===== config.mk =====
export PLATFORM = asap7
export DESIGN_NAME = fetch_stage
export DESIGN_NICKNAME = d
export VERILOG_FILES = /design/src/rtl/fetch_stage_pkg.sv /design/src/rtl/fetch_stage_if_id_reg.sv /design/src/rtl/fetch_stage.sv
export SDC_FILE = /design/constraint.sdc
export NUM_CORES = 1
export LEC_CHECK = 0
export ABC_AREA = 1
export BUFFER_PORTS_ARGS = -buffer_cell BUFx2_ASAP7_75t_R
export CAP_MARGIN = 20
export CORE_ASPECT_RATIO = 0.8
export CORE_MARGIN = 1
export CORE_UTILIZATION = 55
export CORNER = BC
export CTS_CLUSTER_DIAMETER = 20
export DETAILED_ROUTE_END_ITERATION = 10
export GPL_TIMING_DRIVEN = 0
export PLACE_DENSITY = 0.82
export SLEW_MARGIN = 40
export SYNTH_ARGS = -nofsm -noshare
export SYNTH_HDL_FRONTEND = slang
export SYNTH_SLANG_ARGS = --single-unit

===== constraint.sdc =====
# times in ps, capacitances in fF
create_clock -name clk -period 200 [get_ports clk]
set_input_delay 30 -clock clk [delete_from_list [all_inputs] [get_ports clk]]
set_output_delay 30 -clock clk [all_outputs]
set_load 3 [all_outputs]

===== src/rtl/fetch_stage_pkg.sv =====
// rtl/fetch_stage_pkg.sv - shared fetch constants, state encoding and IF/ID bundle
package fetch_stage_pkg;

  localparam int unsigned PC_W = 32;
  localparam logic [31:0] NOP_INSTR = 32'h0000_0013;

  typedef enum logic {
    FS_RUN  = 1'b0,
    FS_HALT = 1'b1
  } fetch_state_e;

  // IF/ID bundle, also consumed by decode
  typedef struct packed {
    logic [PC_W-1:0] pc;
    logic [31:0]     instr;
    logic            valid;
  } if_id_t;

endpackage


===== src/rtl/fetch_stage_if_id_reg.sv =====
// rtl/fetch_stage_if_id_reg.sv - IF/ID pipeline register with hold/bubble/load controls
module fetch_stage_if_id_reg
  import fetch_stage_pkg::*;
#(
  parameter logic [31:0] NOP = NOP_INSTR
) (
  input  logic   clk_i,
  input  logic   rst_i,
  input  logic   bubble_i,
  input  logic   load_i,
  input  if_id_t load_data_i,
  output if_id_t q_o
);

  if_id_t bubble_val;
  if_id_t ifid_q;

  assign bubble_val = '{pc: '0, instr: NOP, valid: 1'b0};

  // Reset and bubble both insert a NOP; load captures the fetched word; otherwise hold
  always_ff @(posedge clk_i) begin
    if (rst_i) begin
      ifid_q <= bubble_val;
    end else if (bubble_i) begin
      ifid_q <= bubble_val;
    end else if (load_i) begin
      ifid_q <= load_data_i;
    end
  end

  assign q_o = ifid_q;

endmodule


===== src/rtl/fetch_stage.sv =====
// rtl/fetch_stage.sv - RV32I instruction fetch stage: pc, redirect, stall, halt
module fetch_stage
  import fetch_stage_pkg::*;
#(
  parameter logic [31:0] RESET_PC  = 32'h0000_0000,
  parameter logic [31:0] NOP_INSTR = fetch_stage_pkg::NOP_INSTR
) (
  input  logic            clk,
  input  logic            rst,
  output logic [PC_W-1:0] imem_addr,
  input  logic [31:0]     imem_instr,
  input  logic            stall,
  input  logic            redirect,
  input  logic [PC_W-1:0] redirect_target,
  input  logic            halt_req,
  output logic [PC_W-1:0] if_id_pc,
  output logic [31:0]     if_id_instr,
  output logic            if_id_valid,
  output logic            fetch_misalign,
  output logic            halted,
  output logic [31:0]     fetch_count
);

  fetch_state_e    state_q;
  logic [PC_W-1:0] pc_q, pc_d;
  logic [31:0]     count_q, count_d;
  logic            misalign_q;
  logic            halted_q;

  logic   in_run;
  logic   do_redirect;
  logic   do_halt;
  logic   do_advance;
  if_id_t load_data;
  if_id_t ifid;

  // Priority decode: redirect > halt_req > stall > advance, only while running
  always_comb begin
    in_run      = (state_q == FS_RUN);
    do_redirect = in_run & redirect;
    do_halt     = in_run & ~redirect & halt_req;
    do_advance  = in_run & ~redirect & ~halt_req & ~stall;

    pc_d = pc_q;
    if (do_redirect) begin
      pc_d = {redirect_target[PC_W-1:2], 2'b00};
    end else if (do_advance) begin
      pc_d = pc_q + 32'd4;
    end

    count_d = count_q;
    if (do_advance) begin
      count_d = count_q + 32'd1;
    end

    load_data = '{pc: pc_q, instr: imem_instr, valid: 1'b1};
  end

  // Fetch state machine with registered pc, counter and status outputs
  always_ff @(posedge clk) begin
    if (rst) begin
      state_q    <= FS_RUN;
      pc_q       <= RESET_PC;
      count_q    <= '0;
      misalign_q <= 1'b0;
      halted_q   <= 1'b0;
    end else begin
      case (state_q)
        FS_RUN: begin
          pc_q       <= pc_d;
          count_q    <= count_d;
          misalign_q <= do_redirect & (|redirect_target[1:0]);
          if (do_halt) begin
            state_q  <= FS_HALT;
            halted_q <= 1'b1;
          end
        end
        FS_HALT: begin
          misalign_q <= 1'b0;
          halted_q   <= 1'b1;
        end
        default: begin
          state_q <= FS_RUN;
        end
      endcase
    end
  end

  // Bubble on redirect or halt entry; load only on a real advance so X on imem is ignored otherwise
  fetch_stage_if_id_reg #(
    .NOP (NOP_INSTR)
  ) u_if_id_reg (
    .clk_i       (clk),
    .rst_i       (rst),
    .bubble_i    (do_redirect | do_halt),
    .load_i      (do_advance),
    .load_data_i (load_data),
    .q_o         (ifid)
  );

  assign imem_addr      = pc_q;
  assign if_id_pc       = ifid.pc;
  assign if_id_instr    = ifid.instr;
  assign if_id_valid    = ifid.valid;
  assign fetch_misalign = misalign_q;
  assign halted         = halted_q;
  assign fetch_count    = count_q;

endmodule


==> results.md, run 1 <==
* Final setup viols at 0
* PortBufs at 194
* #FFs+latches synth at 128
* Ys Warns at 1
* Hold slack at roughly 4.3 ps
* Post-Syn Area at between 100 and 150 um2
* IO Count at 200
* Crit path kind: flip-flop to flip-flop
* Drt wl/cell at a little over 2 um
* Vias/cell at between 6 and 7
* Worst setup SP type: flip-flop
* WL final at approximately 2800 um
* F_max at between 5000 and 6000 MHz
* Core Area at 187.6 um2
* Final worst-path cycle share at 98.60%
* Cell Rows at 45
* Crit end category: flip-flop
* DP Worst Slack at -16.57 ps
* Critical path required time at ~250 ps
* Sequential area share after synthesis at 35.42%
* Switch Pwr at approximately 640 uW
* Post-route insts no fill at 1,328
* Ys flop type: DFFHQNx1
* Layout area overhead at 29.79%
* Switch share at 25.81%
* Number of routed nets with antenna violations at 0
* Clock root buffer: BUFx4
* Internal power at about 1.8 mW
* Worst slew margin relative to its limit at roughly 82%
* Pin count of the biggest net entering global routing at 17
* Total power at 2.487 mW
* Minimum clock period after layout at just under 200 ps
* Worst EP arrival at approximately 250 ps
* TritonRoute pass-1 iters at 4
* Max-cap viol count at 0
* Outcome: finished clean
* Total gr overflow at 0
* Power per cell area at ~18,000 mW/mm2
* Inst Count DP at about 1,200
* Clock Path Buffers at 2
* Setup Skew at around 4.3 ps
* CTS sink cnt at between 100 and 150
* Seq pwr share at 41.5%
* Mean Syn Cell Area at around 0.12 um2
* GRT Total Usage at a little over an eighth
* Vias in the first global route at 8,167
* CP startpoint: state_q
* Yosys cell types at 36
* Worst-margin pin slew at 56.66 ps
* Die Wd at between 15 and 20 um
* Die area at approximately 250 um2
* PnR worst setup slack at about 2.8 ps
* Initial drt markers at 97
* CP max FO at 10
* Die height at roughly 14 um
* Max rail drop VDD at around 9000 uV
* Fraction of layout cells with a size suffix above 1 at roughly 46%
* Fraction of registers with async set/reset at 0%
* DR vias at approximately 9,000
* Leakage at 85.87 nW
* Syn Inst Count at a little under 900
* Htree depth at 4
* Starting Density at a little under three fifths
* Worst-path clk slew at between 10 and 15 ps
* Final Wtd Congestion at between 0.5 and 0.6
* Slew Limit Fails at 0
* Worst R2R Start: state_q
* Drt drc at 0
* Global-route wire length before repair at between 4000 and 5000 um
* Clock power share at 43.6%
* # nets final at ~1,300
* Gate power share at 14.9%
* DP HPWL at 2019 um
* Final hold vios at 0
* # diodes at 0
* Insertion delay to the later sink of the worst-skew pair at between 60 and 70 ps
* CTS tree: built
* Hold Startpoint: halt_req
* CTS Buf Count at 17
* HP Class: input pin to flip-flop
## timing repair
item	in CTS	in global routing
hold endpoints to repair	62	0
hold buffers	102	0
setup endpoints to repair	33	45
pin swaps	3	4
setup buffers	3	10
resized for setup	10	13
## final timing paths
| path | to | slack [ps] | depth (start not counted) |
|---|---|---|---|
| max | u_if_id_reg.q_o[53] | 3 | 8 |
| min | u_if_id_reg.q_o[35] | 4 | 3 |
| max reg2reg | u_if_id_reg.q_o[53] | 3 | 8 |
| min reg2reg | u_if_id_reg.q_o[2] | 46 | 2 |
## cells by family after synthesis
logic type | Yosys count | share of synthesized area (%)
buffers and inverters | 208 | 10.23
other | 1 | 0.04151
AO/OA/AOI/OAI | 246 | 25.82
AND/OR/NAND/NOR | 307 | 27.73
XOR/XNOR | 5 | 0.7610
flip-flops | 128 | 35.42
## registers in the layout (all words and copies together) (netlist names)
name             flops
fetch_misalign       1
imem_addr           30
u_if_id_reg.q_o     63
fetch_count         32
halted               1
state_q              1
## cells in the final DEF, fill, tap and decap left out, types with 8 or more instances in the layout
| cell | count |
|---|---|
| AND2x2 | 25 |
| AND3x1 | 25 |
| AO21x1 | 30 |
| AO22x1 | 8 |
| AOI21x1 | 41 |
| BUFx10 | 16 |
| BUFx2 | 334 |
| BUFx3 | 16 |
| DFFHQNx1 | 123 |
| INVx1 | 154 |
| INVx3 | 8 |
| NAND2x1 | 87 |
| NAND3x1 | 15 |
| NOR2x1 | 119 |
| NOR2x2 | 8 |
| OA211x2 | 20 |
| OA21x2 | 103 |
| OAI21x1 | 24 |
| OR4x1 | 8 |
## layout make-up
cell class,count,area (um2)
inverters,161,7.173
clock buffers,24,4.695
fillers,947,50.88
tie cells,4,0.1750
repair buffers,309,22.72
plain buffers,47,3.864
flip-flops and latches,128,37.40
clock inverters,7,0.5395
multi-input cells,558,57.58
well taps,90,2.624
## power by group through the flow
stage	clock network, mW	logic, mW	registers [mW]
6_report	1.08	0.371	1.03
5_1_grt	1.12	0.384	1.03
4_1_cts	1.09	0.358	1.03
3_5_place_dp	0	0.309	1.06
3_3_place_gp	0	0.306	1.06
2_1_floorplan	0	0.220	1.06
## cell usage after synthesis (15+ instances only)
library cell / number / area [um2]
DFFHQNx1: 128 / 37.32
AOI21x1: 41 / 4.782
OAI21x1: 24 / 2.799
AND3x1: 25 / 2.187
OA21x2: 103 / 10.51
AND2x2: 26 / 2.274
NAND2x1: 89 / 7.786
AO21x1: 30 / 2.624
BUFx2: 42 / 3.062
INVx1: 154 / 6.736
NOR2x1: 122 / 10.67
NAND3x1: 15 / 2.406
OA211x2: 20 / 2.333
## per-stage QoR
step	util, %	setup TNS (ps)	instance area [um2]
6_report	72.88	0	136.8
5_1_grt	72.88	-0.5831	136.8
4_1_cts	72.19	-9.245	135.5
3_5_place_dp	65.16	-482.8	122.3
3_3_place_gp	65.16	-455.8	122.3
2_1_floorplan	-	0	105.5
## worst max-delay path: stages, from the launching register on
cell and delay (ps):
DFFHQNx1 47, AND2x4 22, NOR2x1 11, INVx1 7, AO21x2 26, INVx3 12
BUFx6f 17, BUFx4f 20, OA211x2 21
## metal layers
| metal | track usage, % | share of wire, % | wire length, um | up-vias |
|---|---|---|---|---|
| M1 | - | - | - | 3517 |
| M2 | 32.34 | 37 | 1029 | 4664 |
| M3 | 24.55 | 45 | 1228 | 701 |
| M4 | 4.236 | 15 | 426 | 108 |
| M5 | 3.007 | 2.4 | 67 | 0 |
| M6 | 0 | 0 | 0 | 0 |
| M7 | 0 | 0 | 0 | - |
(Power assumes the default switching activity.)
==> run 2, diff against run 1 <==
Settings changed: CORE_UTILIZATION 55 to 25, PLACE_DENSITY 0.82 to default.
==> run 2 against run 1 <==
  * Clock power increased by 56%
  * Routed wire length increased by 16%
  * Count of clock-buffer cells in the layout increased by 2
  * Largest power group unchanged
  * Worst hold slack got worse by 0.49 ps
  * Critical endpoint is now imem_addr[22]
  * Sequential cell count unchanged
  * Largest cell class unchanged
  * Fmax increased by 0.39%
==> results.md, run 2 (same netlist as run 1, synthesis figures left out) <==
* Outcome: finished clean (unchanged)
* Drt drc at 0 (unchanged)
* Die area at 508.1 um2 (was 251.3 um2)
* Clock Path Buffers at 2 (unchanged)
* M4 WL at 392 um (was 426 um)
* RSZ-0062 raised after global routing: true
* HP Class: input pin to flip-flop (unchanged)
* Worst-path clk slew at 11 ps (about the same)
* Setup Skew at 5.631 ps (was 4.347 ps)
* Max rail drop VDD at 7776 uV (was 9015 uV)
* CTS sink cnt at 128 (unchanged)
* Number of routed nets with antenna violations at 0 (unchanged)
* Fraction of layout cells with a size suffix above 1 at 46.82% (was 46.45%)
* Commonest non-fill, non-tap cell in the layout: BUFx2 (unchanged)
* Max reg flops at 63 (unchanged)
* Worst slew margin relative to its limit at 80.70% (was 82.29%)
* PortBufs at 194 (unchanged)
* Die Wd at 24.95 um (was 17.48 um)
* Fillers at 1,960 (was 947)
* # nets final at 1,297 (was 1,295)
* M2 WL at 1338 um (was 1029 um)
* Vias/cell at 6.526 (was 6.770)
* # diodes at 0 (unchanged)
* Layout area overhead at 34.41% (was 29.79%)
* Top delay family on crit path: simple AND/OR/NAND/NOR gates (was buffers and inverters)
* Clock root buffer: BUFx8 (was BUFx4)
* Insertion delay to the later sink of the worst-skew pair at 62 ps (about the same)
* Core Area at 414.2 um2 (was 187.6 um2)
* Worst EP arrival at 242 ps (was 250 ps)
* Total power at 3.092 mW (was 2.487 mW)
* Final hold vios at 0 (unchanged)
* Critical path required time at 246 ps (was 253 ps)
* Final setup viols at 0 (unchanged)
* Most frequent cells in the layout: BUFx2 (333), INVx1 (154), DFFHQNx1 (122), NOR2x1 (118), OA21x2 (103) (was BUFx2 (334), INVx1 (154), DFFHQNx1 (123), NOR2x1 (119), OA21x2 (103))
* Drt wl/cell at 2.321 um (was 2.072 um)
* TritonRoute pass-1 iters at 4 (unchanged)
* Max incr delay on CP at 52 ps (was 47 ps)
* Htree depth at 4 (unchanged)
* Final instance area at 141.6 um2 (was 136.8 um2)
* Initial drt markers at 168 (was 97)
* Total gr overflow at 0 (unchanged)
* Final worst-path cycle share at 98.21% (was 98.60%)
* Slowest-stage cell, CP: DFFHQNx1 (unchanged)
* WP buf/inv at 1 (was 4)
* Global-route wire length before repair at 4670 um (was 4180 um)
* Cell Rows at 67 (was 45)
* Die height at 20.36 um (was 14.38 um)
* CTS tree: built (unchanged)
* Pin count of the biggest net entering global routing at 17 (unchanged)
* GRT Total Usage at 7.632% (was 13.11%)
* Vias in the first global route at 8,247 (was 8,167)
* Finished Core Util at 34.19% (was 72.88%)
* DP Area at 123.6 um2 (was 122.3 um2)
* Crit end category: flip-flop (unchanged)
* Slew Limit Fails at 0 (unchanged)
* CP max FO at 5 (was 10)
* CTS Buf Count at 17 (unchanged)
* Routed wl M3 at 1349 um (was 1228 um)
* Max-cap viol count at 0 (unchanged)
* Crit path kind: flip-flop to flip-flop (unchanged)
* Power per cell area at 21,830 mW/mm2 (was 18,180 mW/mm2)
* WL final at 3192 um (was 2752 um)
* Final Wtd Congestion at 0.5955 (was 0.5646)
* F_max at 5091 MHz (was 5071 MHz)
* Minimum clock period after layout at 196.4 ps (was 197.2 ps)
* Worst-margin pin slew at 61.77 ps (was 56.66 ps)
* Leakage at 90.00 nW (was 85.87 nW)
* CP Cell Sequence: NOR2x1, NAND2x2, NOR2x2, BUFx3, NAND3x1, XOR2x2, OAI21x1, AOI21x1 (was AND2x4, NOR2x1, INVx1, AO21x2, INVx3, BUFx6f, BUFx4f, OA211x2)
* IO Count at 200 (unchanged)
* DP HPWL at 2472 um (was 2019 um)
* Worst setup SP type: flip-flop (unchanged)
* DR vias at 8,973 (was 8,990)
* Starting Density at 25.44% (was 56.15%)
[run 2: changes by cell type in the layout (fill, tap and decap cells not counted), moves of 5 or more]
cell     previous run  this run
BUFx10             16         0
BUFx16f             0        16
BUFx3              16        22
BUFx4f              7         2
INVx3               8         3
[run 2: path summary, 6_finish.rpt]
kind	startpoint	to	slack, ps	cells after the start
worst max register to register	imem_addr[8]	imem_addr[22]	4	8
worst min-delay path	redirect_target[3]	imem_addr[3]	4	4
worst max-delay path	imem_addr[8]	imem_addr[22]	4	8
worst min register to register	u_if_id_reg.q_o[2]	u_if_id_reg.q_o[2]	46	2
[run 2: per-stage QoR]
stage / hold slack [ps] / std cells / TNS [ps] / worst slack [ps]
3_5_place_dp: 44.67 / 1226 / -802.3 / -18.76
5_1_grt: 4.085 / 1375 / -2.566 / -2.087
2_1_floorplan: 32.30 / 898 / 0 / 5.636
3_3_place_gp: 44.66 / 1226 / -783.6 / -17.80
6_report: 3.810 / 1375 / 0 / 3.581
4_1_cts: 0.4634 / 1367 / 0 / 0.7477
[run 2: area by class of cell]
class,count,area [um2],area share [%]
well taps,134,3.907,2.759
repair buffers,313,23.05,16.28
multi-input cells,558,57.77,40.79
flip-flops and latches,128,37.41,26.42
plain buffers,45,3.630,2.563
clock buffers,26,7.946,5.610
tie cells,4,0.1750,0.1235
inverters,161,7.188,5.075
clock inverters,6,0.5540,0.3912
[run 2: report_power, final]
| part | total, mW | internal, mW | switching (mW) |
|---|---|---|---|
| logic | 0.371 | 0.170 | 0.201 |
| registers | 1.03 | 1.01 | 0.0251 |
| clock network | 1.69 | 1.17 | 0.521 |
| total | 3.09 | 2.35 | 0.747 |
[run 2: what timing repair did]
item / 4_1_cts / 5_1_grt
setup buffers: 6 / 10
pin swaps: 6 / 8
resized for setup: 18 / 11
endpoints found under the setup margin: 76 / 74
hold endpoints to repair: 63 / 0
hold buffers: 103 / 0
[run 2: metal layers]
| layer | global-route usage [%] | share of wire, % | vias to the layer above |
|---|---|---|---|
| M3 | 13.42 | 42 | 516 |
| M4 | 4.127 | 12 | 118 |
| M2 | 18.00 | 42 | 4816 |
| M1 | - | - | 3521 |
| M5 | 2.079 | 3.5 | 2 |
| M6 | 0 | 0 | 0 |
| M7 | 0 | 0 | - |
[run 2: tightest hold or removal path, stage by stage]
cell and delay, ps:
BUFx2 11, BUFx2 13, NAND2x1 8, AOI211x1 12
==> run 3, diff against run 2 <==
Clock period 200 ps to 215 ps, I/O delays scaled along.
==> run 3 against run 2 <==
  * Setup slack gained 2.3 ps
  * Register-to-register slack improved by 2 ps
  * Sequential cell count stayed put
  * Cell count is 0.87% lower
  * Combinational power down 8.6%
  * Clock power down 7%
  * Sequential power shrank 7%
  * Design area shrank 1.1%
==> results.md, run 3 (same netlist as run 1, synthesis figures left out) <==
* M2 WL at 1311 um (was 1338 um)
* Slowest-stage cell, CP: DFFHQNx1 (unchanged)
* M4 WL at 413 um (was 392 um)
* Clock power share at 54.7% (was 54.6%)
* Commonest non-fill, non-tap cell in the layout: BUFx2 (unchanged)
* # nets final at 1,285 (was 1,297)
* Fraction of layout cells with a size suffix above 1 at 45.57% (was 46.82%)
* Inst Count DP at 1,226 (unchanged)
* Crit path kind: flip-flop to flip-flop (unchanged)
* DP Worst Slack at -4.477 ps (was -18.76 ps)
* Die area at 508.1 um2 (unchanged)
* Internal power at 2.177 mW (was 2.345 mW)
* HP Class: input pin to flip-flop (unchanged)
* Vias in the first global route at 8,212 (was 8,247)
* Final Wtd Congestion at 0.5955 (unchanged)
* Leakage at 87.80 nW (was 90.00 nW)
* Die height at 20.36 um (unchanged)
* Crit end category: flip-flop (unchanged)
* DR vias at 8,967 (was 8,973)
* Final worst-path cycle share at 97.27% (was 98.21%)
* Seq pwr share at 33.5% (was 33.4%)
* Switch share at 24.14% (was 24.16%)
* Power per cell area at 20,500 mW/mm2 (was 21,830 mW/mm2)
* Outcome: finished clean (unchanged)
* Critical path required time at 264 ps (was 246 ps)
* Drt wl/cell at 2.338 um (was 2.321 um)
* Post-route insts no fill at 1,363 (was 1,375)
* GRT Total Usage at 7.605% (was 7.632%)
* CTS Buf Count at 17 (unchanged)
* Total gr overflow at 0 (unchanged)
* Setup Skew at 5.226 ps (was 5.631 ps)
* Fin Setup TNS at 0 ps (unchanged)
* Switch Pwr at 692.9 uW (was 747.0 uW)
* F_max at 4782 MHz (was 5091 MHz)
* Htree depth at 4 (unchanged)
* Initial drt markers at 155 (was 168)
* Max incr delay on CP at 48 ps (was 52 ps)
* CP Cell Sequence: INVx2, NOR2x1, NAND2x2, BUFx3, BUFx3, OA21x2, OA21x2 (was NOR2x1, NAND2x2, NOR2x2, BUFx3, NAND3x1, XOR2x2, OAI21x1, AOI21x1)
* Finished Core Util at 33.80% (was 34.19%)
* Starting Density at 25.44% (unchanged)
* Drt drc at 0 (unchanged)
* Die Wd at 24.95 um (unchanged)
* Routed wl M3 at 1342 um (was 1349 um)
* Worst EP arrival at 258 ps (was 242 ps)
* # diodes at 0 (unchanged)
* IO Count at 200 (unchanged)
* Most frequent cells in the layout: BUFx2 (336), INVx1 (154), DFFHQNx1 (127), NOR2x1 (121), OA21x2 (103) (was BUFx2 (333), INVx1 (154), DFFHQNx1 (122), NOR2x1 (118), OA21x2 (103))
* Pin count of the biggest net entering global routing at 20 (was 17)
* Core Area at 414.2 um2 (unchanged)
* DP HPWL at 2472 um (unchanged)
* Final setup viols at 0 (unchanged)
* Cell Rows at 67 (unchanged)
* Slew Limit Fails at 0 (unchanged)
* Max reg flops at 63 (unchanged)
* Clock Path Buffers at 2 (unchanged)
* Max rail drop VDD at 7236 uV (was 7776 uV)
* Clock root buffer: BUFx8 (unchanged)
* Max-cap viol count at 0 (unchanged)
* Layout area overhead at 32.88% (was 34.41%)
* Worst-margin pin slew at 61.40 ps (was 61.77 ps)
* RSZ-0062 raised after global routing: true (unchanged)
* Gate power share at 11.8% (was 12.0%)
* Total power at 2.870 mW (was 3.092 mW)
* WL final at 3187 um (was 3192 um)
* WP buf/inv at 3 (was 1)
* Global-route wire length before repair at 4650 um (was 4670 um)
* TritonRoute pass-1 iters at 5 (was 4)
* Minimum clock period after layout at 209.1 ps (was 196.4 ps)
* Number of routed nets with antenna violations at 0 (unchanged)
* Top delay family on crit path: buffers and inverters (was simple AND/OR/NAND/NOR gates)
* Insertion delay to the later sink of the worst-skew pair at 61 ps (was 62 ps)
* CTS tree: built (unchanged)
* Fillers at 1,956 (was 1,960)
* Worst-path clk slew at 10 ps (was 11 ps)
* Worst slew margin relative to its limit at 80.81% (was 80.70%)
* PortBufs at 194 (unchanged)
* CTS sink cnt at 128 (unchanged)
* PnR worst setup slack at 5.862 ps (was 3.581 ps)
* CP max FO at 10 (was 5)
* Worst setup SP type: flip-flop (unchanged)
* Vias/cell at 6.579 (was 6.526)
* Final hold vios at 0 (unchanged)
[run 3: changes by cell type in the layout (fill, tap and decap cells not counted), sizes merged]
cell	before	now
BUF	384	372
[run 3: final timing paths]
kind / depth (start not counted) / start / slack, ps / endpoint
worst max-delay path: 7 / state_q / 6 / u_if_id_reg.q_o[43]
worst min-delay path: 3 / halt_req / 4 / u_if_id_reg.q_o[35]
worst max register to register: 7 / state_q / 6 / u_if_id_reg.q_o[43]
worst min register to register: 2 / u_if_id_reg.q_o[1] / 46 / u_if_id_reg.q_o[1]
[run 3: layout make-up]
cell class                 count  area (um2)  share of cell area [%]
buffer                        46       3.601                   2.572
tie                            4      0.1750                  0.1250
clock inverter                 6      0.5540                  0.3957
sequential                   128       37.34                   26.67
tap                          134       3.907                   2.791
inverter                     161       7.159                   5.113
clock buffer                  26       7.946                   5.675
timing repair buffer         300       21.93                   15.66
multi-input combinational    558       57.40                   41.00
[run 3: power groups by stage]
stage	sequential (mW)	combinational, mW	clock [mW]
CTS	0.960	0.338	1.59
global placement	0.985	0.295	0
floorplan	0.983	0.205	0
global route	0.961	0.355	1.62
detailed placement	0.985	0.296	0
finish	0.960	0.339	1.57
[run 3: per-stage QoR]
step,cell area [um2],hold slack (ps)
CTS,139.4,2.153
floorplan,105.5,34.55
global route,140.0,1.950
detailed placement,123.6,45.07
global placement,123.6,44.68
finish,140.0,3.634
[run 3: repair_timing]
action | 4_1_cts | 5_1_grt
setup buffers | 0 | 4
hold endpoints to repair | 62 | 0
hold buffers | 102 | 0
pin swaps | 0 | 2
endpoints found under the setup margin | 4 | 25
resized for setup | 0 | 7
[run 3: layer usage]
layer	GRT usage [%]	part of all wire, %
M2	17.82	41
M3	13.37	42
M4	4.157	13
M5	2.151	3.7
M6	0	0
M7	0	0
[run 3: worst register-to-register path, delay by kind of cell, from the launching register on]
| family | cells | stage delay [ps] |
|---|---|---|
| DFF | 1 | 48 |
| AOI/OAI and AO/OA | 2 | 39 |
| buffers and inverters | 3 | 72 |
| and+or+nand+nor | 2 | 40 |
